<file path="config.mk">
export PLATFORM = asap7
export DESIGN_NAME = mem_stage
export DESIGN_NICKNAME = d
export VERILOG_FILES = /design/src/rtl/riscv_pkg.sv /design/src/rtl/lsu_align.sv /design/src/rtl/mem_stage.sv
export SDC_FILE = /design/constraint.sdc
export NUM_CORES = 1
export LEC_CHECK = 0
export ABC_AREA = 1
export BUFFER_PORTS_ARGS = -buffer_cell BUFx4_ASAP7_75t_R
export CORE_MARGIN = 0.5
export CORE_UTILIZATION = 25
export CORNER = TC
export DETAILED_ROUTE_END_ITERATION = 16
export PLACE_DENSITY = 0.52
export SKIP_LAST_GASP = 1
export SYNTH_ARGS = -nofsm -noshare
export SYNTH_HDL_FRONTEND = slang
export SYNTH_HIERARCHICAL = 1
export SYNTH_MINIMUM_KEEP_SIZE = 0
export SYNTH_SLANG_ARGS = --single-unit
</file>
<file path="constraint.sdc">
# times in ps, capacitances in fF
create_clock -name clk -period 310 [get_ports clk]
set_input_delay 0 -clock clk [delete_from_list [all_inputs] [get_ports clk]]
set_output_delay 0 -clock clk [all_outputs]
set_load 5 [all_outputs]
</file>
<file path="src/rtl/riscv_pkg.sv">
// Shared RISC-V pipeline types: widths, funct3 encodings, pipeline register structs.
package riscv_pkg;

  localparam int XLEN           = 32;
  localparam int REG_ADDR_WIDTH = 5;

  // Load/store funct3 encodings
  localparam logic [2:0] F3_LB  = 3'b000;
  localparam logic [2:0] F3_LH  = 3'b001;
  localparam logic [2:0] F3_LW  = 3'b010;
  localparam logic [2:0] F3_LBU = 3'b100;
  localparam logic [2:0] F3_LHU = 3'b101;
  localparam logic [2:0] F3_SB  = 3'b000;
  localparam logic [2:0] F3_SH  = 3'b001;
  localparam logic [2:0] F3_SW  = 3'b010;

  typedef enum logic {
    IDLE     = 1'b0,
    WAIT_RSP = 1'b1
  } mem_state_t;

  typedef struct packed {
    logic reg_write;
    logic mem_read;
    logic mem_write;
    logic mem_to_reg;
  } ctrl_t;

  typedef struct packed {
    logic                      valid_ex_mem;
    logic [XLEN-1:0]           alu_result;
    logic [XLEN-1:0]           rs2_data;
    logic [REG_ADDR_WIDTH-1:0] rd_addr;
    logic [2:0]                funct3;
    ctrl_t                     ctrl;
  } ex_mem_reg_t;

  typedef struct packed {
    logic                      valid_mem_wb;
    logic [XLEN-1:0]           alu_result;
    logic [XLEN-1:0]           mem_data;
    logic [REG_ADDR_WIDTH-1:0] rd_addr;
    ctrl_t                     ctrl;
  } mem_wb_reg_t;

endpackage

</file>
<file path="src/rtl/lsu_align.sv">
// Byte-lane alignment: store lane replication / byte enables / misalignment,
// and load byte/halfword extraction with sign or zero extension.
module lsu_align
  import riscv_pkg::*;
(
  input  logic [2:0]      funct3_i,
  input  logic [1:0]      offset_i,
  input  logic [XLEN-1:0] rs2_i,
  input  logic [XLEN-1:0] rdata_i,
  output logic [3:0]      be_o,
  output logic [XLEN-1:0] wdata_o,
  output logic            misaligned_o,
  output logic [XLEN-1:0] ldata_o
);

  logic [7:0]  byte_sel;
  logic [15:0] half_sel;

  // Store side: access size comes from funct3[1:0]; undefined sizes act as a word
  always_comb begin
    be_o         = 4'b1111;
    wdata_o      = rs2_i;
    misaligned_o = 1'b0;
    case (funct3_i[1:0])
      2'b00: begin
        wdata_o = {4{rs2_i[7:0]}};
        be_o    = 4'b0001 << offset_i;
      end
      2'b01: begin
        wdata_o      = {2{rs2_i[15:0]}};
        be_o         = 4'b0011 << offset_i;
        misaligned_o = offset_i[0];
      end
      default: begin
        wdata_o      = rs2_i;
        be_o         = 4'b1111;
        misaligned_o = |offset_i;
      end
    endcase
  end

  // Load side: pick the addressed byte/halfword, extend; anything undefined returns the word
  always_comb begin
    byte_sel = rdata_i[{offset_i, 3'b000} +: 8];
    half_sel = offset_i[1] ? rdata_i[31:16] : rdata_i[15:0];
    case (funct3_i)
      F3_LB:   ldata_o = {{(XLEN-8){byte_sel[7]}}, byte_sel};
      F3_LBU:  ldata_o = {{(XLEN-8){1'b0}}, byte_sel};
      F3_LH:   ldata_o = {{(XLEN-16){half_sel[15]}}, half_sel};
      F3_LHU:  ldata_o = {{(XLEN-16){1'b0}}, half_sel};
      default: ldata_o = rdata_i;
    endcase
  end

endmodule

</file>
<file path="src/rtl/mem_stage.sv">
// MEM pipeline stage: one dmem request per memory op, stalls upstream while a
// transaction is outstanding, and registers the result into MEM/WB.
module mem_stage
  import riscv_pkg::*;
(
  input  logic            clk,
  input  logic            reset,
  input  ex_mem_reg_t     ex_mem_in,
  output logic            dmem_req_valid,
  input  logic            dmem_req_ready,
  output logic [XLEN-1:0] dmem_addr,
  output logic            dmem_we,
  output logic [3:0]      dmem_be,
  output logic [XLEN-1:0] dmem_wdata,
  input  logic            dmem_rsp_valid,
  input  logic [XLEN-1:0] dmem_rsp_rdata,
  output logic            mem_stall,
  output logic            misalign_exc,
  output mem_wb_reg_t     mem_wb_out
);

  mem_state_t  state_q, state_d;
  mem_wb_reg_t wb_q, wb_d;
  logic        misalign_q, misalign_d;

  logic            mem_op, is_load, misaligned;
  logic            req_raw, stall_raw;
  logic [3:0]      lane_be;
  logic [XLEN-1:0] lane_wdata, load_data;

  assign mem_op  = ex_mem_in.valid_ex_mem &
                   (ex_mem_in.ctrl.mem_read | ex_mem_in.ctrl.mem_write);
  // Both read and write set decodes as a load
  assign is_load = ex_mem_in.ctrl.mem_read;

  lsu_align u_lsu_align (
    .funct3_i     (ex_mem_in.funct3),
    .offset_i     (ex_mem_in.alu_result[1:0]),
    .rs2_i        (ex_mem_in.rs2_data),
    .rdata_i      (dmem_rsp_rdata),
    .be_o         (lane_be),
    .wdata_o      (lane_wdata),
    .misaligned_o (misaligned),
    .ldata_o      (load_data)
  );

  // Next-state, request/stall and MEM/WB capture
  always_comb begin
    state_d               = state_q;
    wb_d                  = wb_q;
    wb_d.valid_mem_wb     = 1'b0;
    misalign_d            = 1'b0;
    req_raw               = 1'b0;
    stall_raw             = 1'b0;
    case (state_q)
      IDLE: begin
        if (ex_mem_in.valid_ex_mem) begin
          if (!mem_op) begin
            wb_d.valid_mem_wb = 1'b1;
            wb_d.alu_result   = ex_mem_in.alu_result;
            wb_d.mem_data     = '0;
            wb_d.rd_addr      = ex_mem_in.rd_addr;
            wb_d.ctrl         = ex_mem_in.ctrl;
          end else if (misaligned) begin
            misalign_d = 1'b1;
          end else begin
            req_raw = 1'b1;
            if (!dmem_req_ready) begin
              stall_raw = 1'b1;
            end else if (is_load) begin
              state_d   = WAIT_RSP;
              stall_raw = 1'b1;
            end else begin
              // Store completes on the handshake itself
              wb_d.valid_mem_wb = 1'b1;
              wb_d.alu_result   = ex_mem_in.alu_result;
              wb_d.mem_data     = '0;
              wb_d.rd_addr      = ex_mem_in.rd_addr;
              wb_d.ctrl         = ex_mem_in.ctrl;
            end
          end
        end
      end
      WAIT_RSP: begin
        if (dmem_rsp_valid) begin
          state_d           = IDLE;
          wb_d.valid_mem_wb = 1'b1;
          wb_d.alu_result   = ex_mem_in.alu_result;
          wb_d.mem_data     = load_data;
          wb_d.rd_addr      = ex_mem_in.rd_addr;
          wb_d.ctrl         = ex_mem_in.ctrl;
        end else begin
          stall_raw = 1'b1;
        end
      end
      default: state_d = IDLE;
    endcase
  end

  // State, MEM/WB register and misalign pulse
  always_ff @(posedge clk or negedge reset) begin
    if (!reset) begin
      state_q    <= IDLE;
      wb_q       <= '0;
      misalign_q <= 1'b0;
    end else begin
      state_q    <= state_d;
      wb_q       <= wb_d;
      misalign_q <= misalign_d;
    end
  end

  // Qualify with reset so a memory op sitting on the input cannot leak a request during reset
  assign dmem_req_valid = req_raw & reset;
  assign mem_stall      = stall_raw & reset;
  assign dmem_we        = dmem_req_valid & ~is_load;
  assign dmem_be        = dmem_we ? lane_be : 4'b0000;
  assign dmem_addr      = {ex_mem_in.alu_result[XLEN-1:2], 2'b00};
  assign dmem_wdata     = lane_wdata;
  assign misalign_exc   = misalign_q;
  assign mem_wb_out     = wb_q;

endmodule
</file>
==> results of run 1 <==
cells in the mapped netlist (all sizes together):
master       n
NAND2      139
AO22         2
TIELO        1
TIEHI        1
NOR3         1
BUF         79
DFFASRHQN   76
OAI21       86
AOI22        9
NAND3       58
AOI21        9
AO221        8
AO21        19
AND2        38
OA21         7
AND3         2
INV         98
NOR2        13
metal layers:
layer,vias up,global-route usage (%),share of wire [%]
M7,-,0,0
M5,0,1.43,2.1
M4,84,3.26,12
M2,3821,18.2,41
M1,2814,-,-
M6,0,0,0
M3,461,14.7,45
state kept, by name, indices dropped and copies added (netlist names):
signal and flops:
mem_wb_out 74, misalign_exc 1, state_q 1
final timing paths:
kind	end	slack [ps]
worst max-delay path	dmem_be[1]	18
worst min-delay path	mem_wb_out[6]	3
worst max register to register	mem_wb_out[64]	34
worst min register to register	mem_wb_out[15]	55
max in group asynchronous	mem_wb_out[31]	241
min in group clk	mem_wb_out[28]	3
area by class of cell:
type	instances	area (um2)	share of cell area (%)
well taps	134	3.91	3.09
clock inverters	3	0.233	0.185
clock buffers	12	1.47	1.17
tie cells	78	3.41	2.70
repair buffers	445	40.6	32.2
flip-flops and latches	76	28.8	22.8
inverters	98	4.34	3.44
multi-input cells	391	43.5	34.4
metrics by stage:
| stage | hold WS [ps] | instances |
|---|---|---|
| global route | 0.0284 | 1237 |
| global placement | 15.5 | 1052 |
| CTS | 0.104 | 1236 |
| finish | 2.87 | 1237 |
| detailed placement | 15.5 | 1052 |
| floorplan | -21.2 | 722 |
kinds of logic (layout without fill, tap and decap cells):
kind of cell,after synthesis,in the layout
AOI/OAI and AO/OA,140,140
and+or+nand+nor,251,251
buffers and inverters,177,558
other,2,78
DFF,76,76
timing repair:
action,4_1_cts,5_1_grt
pin swaps,0,1
endpoints found under the hold margin,99,1
resized for setup,0,2
hold buffers,168,1
setup endpoints to repair,4,4
setup buffers,1,0
cloned,0,0
where the power goes:
group,total (mW),switching (mW),internal (mW)
clock network,0.198,0.106,0.0913
registers,0.309,0.0220,0.287
logic,0.571,0.321,0.250
total,1.08,0.450,0.628
cells in the final DEF, fill, tap and decap left out:
| cell type | n |
|---|---|
| BUFx10 | 2 |
| BUFx3 | 14 |
| INVx3 | 2 |
| NOR2x2 | 5 |
| NOR2x1 | 8 |
| INVx4 | 2 |
| NAND2x1 | 133 |
| INVx1 | 96 |
| TIELOx1 | 2 |
| BUFx4 | 265 |
| DFFASRHQNx1 | 76 |
| NAND3x2 | 3 |
| BUFx8 | 2 |
| AND3x1 | 2 |
| TIEHIx1 | 76 |
| BUFx2 | 169 |
| AO22x1 | 2 |
| NAND2x2 | 6 |
| BUFx6f | 5 |
| AOI22x1 | 9 |
| AO221x1 | 8 |
| OAI21x1 | 86 |
| NOR3x1 | 1 |
| INVx2 | 1 |
| AND2x2 | 38 |
| AO21x1 | 19 |
| OA21x2 | 7 |
| NAND3x1 | 55 |
| AOI21x1 | 9 |
worst max-delay path, delay by kind of cell, from the launching register on:
kind,cells,cell delay [ps]
flip-flops,1,72
buffers and inverters,1,30
AND/OR/NAND/NOR,5,122
==> results by group, run 1 <==
Drt
  • Routed length on M2: 956 um
  • DR iter-0 viols: 84
  • M3 WL post-DR: 1.06 mm
  • Vias per cell: 5.80
  • Routed wire length: 2.35 mm
  • 1st-pass router iterations: 4
  • Vias: 7180
  • Drt wl/cell: 1.90 um
  • Antenna viol nets, final: 0
  • Detail Route M4 WL: 285 um
  • DR DRC count: 0

Yosys
  • Seq cells post-synth: 76
  • Adder-Cell Fraction of Synth Area: 0%
  • Compound-cell area share of the yosys netlist: 19.5%
  • Largest family of logic cells by synthesized area: simple AND/OR/NAND/NOR gates
  • Post-synthesis xor/xnor area fraction: 0%
  • Post-synth top area share: 34.7%
  • YS warnings: 33
  • Synth top area cells: DFFASRHQNx1 (35%), NAND2x1 (14%), OAI21x1 (12%), NAND3x1 (11%), BUFx2 (5.4%)
  • Sequential cell area fraction in the yosys report: 34.7%
  • Area leader, netlist: DFFASRHQNx1
  • Synth Cell Area: 83.0 um2
  • Syn avg cell area: 0.128 um2
  • Synth unique cells: 26
  • Post-Syn Instances: 646
  • Simple-gate portion of the synthesized area: 32.8%

Power and ir drop
  • Power Total: 1.08 mW
  • Power per standard cell area: 8530 mW/mm2
  • Leakage: 103 nW
  • Max IR drop VDD: 2.04 mV

Worst setup path
  • CP peak stage delay: 72 ps
  • CP Launch Type: register
  • Setup crit start: state_q
  • Cells on worst reg2reg path: 6
  • Arrival @ worst endpoint: 292 ps
  • Critical Path Most Common Cell: NOR2x2
  • Critical path class: reg -> out
  • CP Cell Sequence: NAND2x2, NOR2x2, NAND2x1, NOR2x2, AND2x2, BUFx4
  • Crit. End Element: primary output
  • CP Max Fanout: 5
  • Reg-to-Reg Start: state_q
  • CP max stage cell: DFFASRHQNx1
  • WP data required: 310 ps

Timing
  • Slew Limit Fails: 0
  • Final setup violation count: 0
  • RSZ-0062 raised after global routing: false
  • Rel. slew slack: 38.0%
  • Max Freq: 3.43 GHz
  • Crit share post-route: 94.2%
  • Setup_tns: 0 ps
  • Worst-Margin Slew: 198 ps
  • Clock Skews: 3.32 ps
  • Final WS setup: 18.1 ps
  • Crit path time final: 292 ps
  • Fin. Hold Viols: 0

Final layout
  • Antenna cell count: 0
  • Area grow syn2layout: 52.2%
  • Final Instance Area: 126 um2
  • # nets final: 1212
  • Final Core Density: 38.5%
  • Fill count: 1725
  • Ratio of cells with drive above 1 in the final layout: 47.2%

Floorplan
  • Num ports: 259
  • Initial Utilization: 25.3%
  • Core area: 328 um2
  • Row Count: 67
  • Vert. Die Dim: 19.2 um
  • Horiz. Die Dim: 19.2 um
  • Die area: 369 um2

Clocking
  • Root Driver: BUFx4
  • CTS tree: built
  • H-tree depth: 3
  • Clock sinks: 76
  • Clk buf depth: 2
  • Clk Latency, worst-skew pair: 64 ps
  • Cts bufs inserted: 9
  • Clk pin slew, worst setup/hold paths: 25 ps

GRT
  • Global-route wire length before repair: 3.58 mm
  • Largest net degree at the start of global routing: 52
  • Total global-route track usage: 7.69%
  • Global route total overflow: 0
  • Number of global-route vias before repair: 6855

Run
  • MaxCap Viol Count: 0

Place
  • Placed instance area: 112 um2
  • Worst slack at placement: 29.0 ps
  • GPL Wtd Cong: 0.563
  • Post-DP HPWL: 1.75 mm
  • Buffers on Ports: 256

Outcome
  • Outcome: complete, no violations

Hold path
  • Hold WC Path Type: in -> async
No activity file was read; power rests on OpenSTA's default activity.
==> inputs of run 2 (changes only) <==
--- a/config.mk
+++ b/config.mk
@@ -6,12 +6,13 @@
 export NUM_CORES = 1
 export LEC_CHECK = 0
 export ABC_AREA = 1
-export BUFFER_PORTS_ARGS = -buffer_cell BUFx4_ASAP7_75t_R
+export BUFFER_PORTS_ARGS = -buffer_cell BUFx2_ASAP7_75t_R
 export CORE_MARGIN = 0.5
 export CORE_UTILIZATION = 25
 export CORNER = TC
 export DETAILED_ROUTE_END_ITERATION = 16
 export PLACE_DENSITY = 0.52
+export RECOVER_POWER = 100
 export SKIP_LAST_GASP = 1
 export SYNTH_ARGS = -nofsm -noshare
 export SYNTH_HDL_FRONTEND = slang
==> run 2 against run 1 <==
Against the previous run: the flow now finishes with violations (negative hold slack); largest power group unchanged; maximum frequency decreased by 0.76%; clock power decreased by 5%; core utilization decreased by 1.1 points; setup slack got worse by 2.2 ps; first-iteration DRC count increased by 100%; flip-flop and latch count unchanged.
==> results by group, run 2 (same netlist as run 1, synthesis figures left out) <==
Outcome
  • Outcome: complete, but fails checks
  • Failing checks: negative hold slack

Timing
  • Crit share post-route: 94.9% (+0.72 points)
  • Max Freq: 3.40 GHz (-0.76%)
  • Rel. slew slack: 45.1% (+7.1 points)
  • Final setup violation count: 0 (unchanged)
  • Slew Limit Fails: 0 (unchanged)
  • Setup_tns: 0 ps (unchanged)
  • Worst-Margin Slew: 176 ps (-22.9 ps)
  • RSZ-0062 raised after global routing: false
  • Crit path time final: 294 ps (+2.23 ps)
  • Fin. Hold Viols: 13 (+13)
  • Final WS setup: 15.9 ps (-2.23 ps)
  • Final Hold Slack: -10.2 ps (-13.0 ps)
  • Clock Skews: 3.55 ps (+0.232 ps)

Clocking
  • Root Driver: BUFx4
  • Clock sinks: 76 (unchanged)
  • Clk buf depth: 2 (unchanged)
  • Clk pin slew, worst setup/hold paths: 25 ps (about the same)
  • Clk Latency, worst-skew pair: 62 ps (-2 ps)
  • H-tree depth: 3 (unchanged)
  • CTS tree: built
  • Cts bufs inserted: 9 (unchanged)

Final layout
  • Most frequent cells in the layout: BUFx2 (484), NAND2x1 (133), INVx1 (96)
  • # nets final: 1269 (+4.7%)
  • Commonest non-fill, non-tap cell in the layout: BUFx2
  • Final Instance Area: 123 um2 (-2.8%)
  • Ratio of cells with drive above 1 in the final layout: 49.7% (+2.5 points)
  • Max reg flops: 74 (unchanged)
  • Antenna cell count: 0 (unchanged)
  • Area grow syn2layout: 48.0%

Worst setup path
  • Reg-to-Reg Start: state_q
  • R2r setup slk: 20 ps (-14 ps)
  • WP data required: 310 ps (about the same)
  • CP Max Fanout: 5 (unchanged)
  • Cells on worst reg2reg path: 9 (+3)
  • CP Launch Type: register
  • RR Endpoint: mem_wb_out[45]
  • Arrival @ worst endpoint: 294 ps (+2 ps)
  • Crit. End Element: primary output
  • Critical path class: reg -> out

Place
  • Post-DP HPWL: 1.72 mm (-1.6%)
  • Placed instance area: 105 um2 (-6.2%)
  • Buffers on Ports: 256 (unchanged)
  • Worst slack at placement: 36.2 ps (+7.17 ps)
  • GPL Wtd Cong: 0.570 (+1.1%)

Drt
  • DR iter-0 viols: 168 (+100%)
  • Antenna viol nets, final: 0 (unchanged)
  • Routed wire length: 2.40 mm (+2.1%)
  • Routed length on M2: 942 um (-1.5%)
  • Drt wl/cell: 1.85 um (-2.3%)
  • Vias: 7584 (+5.6%)
  • M3 WL post-DR: 1.12 mm (+6.4%)
  • DR DRC count: 0 (unchanged)
  • Detail Route M4 WL: 284 um (-0.35%)
  • Vias per cell: 5.87 (+1.1%)
  • 1st-pass router iterations: 4 (unchanged)

Floorplan
  • Initial Utilization: 25.3% (unchanged)
  • Core area: 328 um2 (unchanged)
  • Num ports: 259 (unchanged)
  • Row Count: 67 (unchanged)
  • Die area: 369 um2 (unchanged)
  • Horiz. Die Dim: 19.2 um (unchanged)
  • Vert. Die Dim: 19.2 um (unchanged)

Power and ir drop
  • Max IR drop VDD: 1.90 mV (-7.1%)
  • Leakage: 92.0 nW (-10%)
  • Power Total: 1.05 mW (-2.8%)
  • Power per standard cell area: 8530 mW/mm2 (about the same)

GRT
  • Total global-route track usage: 7.93% (+0.24 points)
  • Global-route wire length before repair: 3.70 mm (+3.2%)
  • Number of global-route vias before repair: 7262 (+5.9%)
  • Largest net degree at the start of global routing: 78 (+50%)
  • Global route total overflow: 0 (unchanged)

Run
  • MaxCap Viol Count: 0 (unchanged)

Hold path
  • Hold WC Path Type: in -> async
run 2: timing repair:
item	in CTS	in global routing
hold buffers	215	7
endpoints found under the hold margin	151	7
gates cloned	0	0
gates resized for setup	0	1
setup endpoints to repair	4	4
setup buffers	1	0
run 2: how the worst max path moves through the flow:
stage	from	endpoint	slack (ps)	cells past startpoint
final	state_q	dmem_be[0]	16	6
after global routing	state_q	dmem_be[0]	0.6	6
after CTS	state_q	dmem_be[0]	6	6
after detailed placement	ex_mem_in[44]	mem_wb_out[69]	36	9
after global placement	ex_mem_in[44]	mem_wb_out[65]	41	9
after floorplan	state_q	mem_wb_out[17]	62	7
run 2: layout make-up:
cell class | count | area, um2
clock buffer | 13 | 1.47
sequential | 76 | 28.8
multi-input combinational | 391 | 43.4
tap | 134 | 3.91
timing repair buffer | 502 | 37.3
clock inverter | 1 | 0.0729
inverter | 98 | 4.34
fill | 1770 | 205
tie | 78 | 3.41
run 2: through the flow:
stage	util, %	hold WS (ps)	cells
2_1_floorplan	-	-21.2	722
3_3_place_gp	32.0	20.2	1056
3_5_place_dp	32.0	20.4	1056
4_1_cts	37.3	-10.3	1286
5_1_grt	37.4	0.158	1293
6_report	37.4	-10.2	1293
run 2: worst max-delay path: stages (launching register included):
cell,delay [ps]
DFFASRHQNx1,71
NAND2x2,27
NOR2x1,26
NAND2x1,31
NOR2x2,22
AND2x2,25
BUFx2,27
run 2: routing by layer:
layer / global-route usage, % / vias up / part of all wire (%)
M7: 0 / - / 0
M6: 0 / 0 / 0
M5: 1.59 / 2 / 2.0
M4: 3.21 / 84 / 12
M3: 15.5 / 520 / 47
M2: 18.4 / 4051 / 39
M1: - / 2927 / -
run 2: power by group:
part	switching (mW)	internal [mW]	leakage (nW)
Sequential	0.0226	0.287	12.1
Clock	0.101	0.0868	1.90
Combinational	0.330	0.220	78.0
Total	0.453	0.594	92.0
==> inputs of run 3 (changes only) <==
==> constraint.sdc (replaced) <==
# times in ps, capacitances in fF
create_clock -name clk -period 371 [get_ports clk]
set_input_delay 0 -clock clk [delete_from_list [all_inputs] [get_ports clk]]
set_output_delay 0 -clock clk [all_outputs]
set_load 5 [all_outputs]
==> run 3 against run 2 <==
Against the previous run: the run now ends clean; cell area fell by 0.39%; die area did not move; largest power group unchanged; non-clock buffer count fell by 4; setup slack improved by 14 ps; hold slack improved by 11 ps; sequential power fell by 16%; largest cell class unchanged; critical path depth rose by 1; flip-flop and latch count did not move; global-route usage fell by 0.13 points.
==> results by group, run 3 (same netlist as run 1, synthesis figures left out) <==
Worst setup path
  • WP data required: 420 ps (+110 ps)
  • R2r setup slk: 30 ps (+10 ps)
  • CP Max Fanout: 12 (+7)
  • CP max stage cell: OAI21x1
  • Setup crit start: state_q
  • Reg-to-Reg Start: state_q
  • Critical path class: reg -> reg
  • Arrival @ worst endpoint: 390 ps (+95 ps)
  • CP Cell Sequence: NAND2x1, OAI21x1, BUFx2, OAI21x1, BUFx2, NAND2x1, BUFx2
  • Critical Path Most Common Cell: BUFx2
  • CP Launch Type: register
  • CP peak stage delay: 77 ps (+7 ps)
  • Crit. End Element: register

Timing
  • Rel. slew slack: 23.2% (-22 points)
  • Crit share post-route: 91.9%
  • Slew Limit Fails: 0 (unchanged)
  • Worst-Margin Slew: 246 ps (+70.3 ps)
  • Max Freq: 2.93 GHz
  • RSZ-0062 raised after global routing: false
  • Clock Skews: 4.65 ps (+1.09 ps)
  • Fin. Hold Viols: 0 (-13)
  • Setup_tns: 0 ps (unchanged)
  • Final setup violation count: 0 (unchanged)
  • Crit path time final: 341 ps

Clocking
  • Clk pin slew, worst setup/hold paths: 27 ps (+2 ps)
  • Cts bufs inserted: 9 (unchanged)
  • Resize count post-CTS: 0 (unchanged)
  • Hold Buf Count CTS: 215 (unchanged)
  • Clock sinks: 76 (unchanged)
  • Clk Latency, worst-skew pair: 65 ps (+3 ps)
  • Clk buf depth: 2 (unchanged)
  • Post-CTS setup buffers: 0 (-1)
  • Root Driver: BUFx4
  • H-tree depth: 3 (unchanged)
  • CTS tree: built

GRT
  • Global-route wire length before repair: 3.64 mm (-1.6%)
  • GR M4 Demand/Resource: 3.21% (unchanged)
  • Total global-route track usage: 7.80% (-0.13 points)
  • M2 Usage GRT: 18.0% (-0.44 points)
  • Global route total overflow: 0 (unchanged)
  • Number of global-route vias before repair: 7026 (-3.2%)
  • Gr busiest metal: M2
  • Largest net degree at the start of global routing: 55 (-29%)
  • GR M3 Demand/Resource: 15.1% (-0.35 points)

Outcome
  • Outcome: complete, no violations

Floorplan
  • Die area: 369 um2 (unchanged)
  • Horiz. Die Dim: 19.2 um (unchanged)
  • Num ports: 259 (unchanged)
  • Row Count: 67 (unchanged)
  • Initial Utilization: 25.3% (unchanged)
  • Vert. Die Dim: 19.2 um (unchanged)
  • Core area: 328 um2 (unchanged)

Place
  • GPL Wtd Cong: 0.578 (+1.5%)
  • Inst Count DP: 1048 (-0.76%)
  • Buffers on Ports: 256 (unchanged)
  • Post-DP HPWL: 1.71 mm (-0.74%)
  • Placed instance area: 104 um2 (-1.0%)

Drt
  • 1st-pass router iterations: 4 (unchanged)
  • Drt wl/cell: 1.84 um (-0.81%)
  • Vias: 7472 (-1.5%)
  • Antenna viol nets, final: 0 (unchanged)
  • Routed wire length: 2.37 mm (-0.96%)
  • DR DRC count: 0 (unchanged)
  • DR iter-0 viols: 123 (-27%)
  • Vias per cell: 5.79 (-1.3%)

Final layout
  • Final Instance Area: 122 um2 (-0.39%)
  • Ratio of cells with drive above 1 in the final layout: 49.4% (-0.26 points)
  • Post-route insts no fill: 1291 (-0.15%)
  • Max reg flops: 74 (unchanged)
  • # nets final: 1265 (-0.32%)
  • Area grow syn2layout: 47.4%
  • Most frequent cells in the layout: BUFx2 (488), NAND2x1 (134), INVx1 (96)
  • Commonest non-fill, non-tap cell in the layout: BUFx2
  • Antenna cell count: 0 (unchanged)
  • Fill count: 1712 (-3.3%)

Power and ir drop
  • Leakage: 90.8 nW (-1.3%)
  • Max IR drop VDD: 1.77 mV (-6.6%)
  • Power per standard cell area: 7300 mW/mm2 (-14%)

Hold path
  • Hold WC Path Type: in -> async

Run
  • MaxCap Viol Count: 0 (unchanged)
[run 3: routing by layer]
metal / wire length [um] / vias up
M1: - / 2921
M2: 935 / 3969
M3: 1100 / 494
M4: 275 / 88
M5: 60 / 0
M6: 0 / 0
M7: 0 / -
[run 3: critical path: cells and delay by family (launching register included)]
| kind | cells | cell delay [ps] |
|---|---|---|
| AOI/OAI and AO/OA | 2 | 92 |
| DFF | 1 | 76 |
| and+or+nand+nor | 2 | 40 |
| buffers and inverters | 3 | 111 |
[run 3: cell type report]
| class | count | area, um2 | area share [%] |
|---|---|---|---|
| Clock buffer | 12 | 1.50 | 1.23 |
| Timing Repair Buffer | 498 | 36.6 | 30.0 |
| Inverter | 98 | 4.34 | 3.55 |
| Sequential cell | 76 | 28.8 | 23.6 |
| Tap cell | 134 | 3.91 | 3.20 |
| Tie cell | 78 | 3.41 | 2.79 |
| Clock inverter | 4 | 0.350 | 0.286 |
| Multi-Input combinational cell | 391 | 43.3 | 35.4 |
[run 3: path summary, 6_finish.rpt]
path / end / depth (start not counted)
max in group asynchronous: mem_wb_out[51] / 4
max: mem_wb_out[49] / 7
min in group clk: mem_wb_out[1] / 6
min: mem_wb_out[70] / 4
max reg2reg: mem_wb_out[49] / 7
min reg2reg: mem_wb_out[39] / 1
[run 3: metrics by stage]
step	power (mW)	hold slack, ps	util [%]	setup slack, ps
after floorplan	0.552	-21.2	-	123
after CTS	0.896	-18.8	37.0	46.7
final	0.892	1.20	37.3	30.2
after global routing	0.926	0.911	37.3	17.5
after global placement	0.660	20.1	31.7	83.9
after detailed placement	0.661	20.7	31.7	77.2
[run 3: report_power, final]
group | internal (mW) | switching, mW | leakage, nW | total (mW)
clock network | 0.0802 | 0.0940 | 2.34 | 0.174
registers | 0.240 | 0.0192 | 12.1 | 0.259
logic | 0.184 | 0.275 | 76.3 | 0.459
total | 0.504 | 0.388 | 90.8 | 0.892
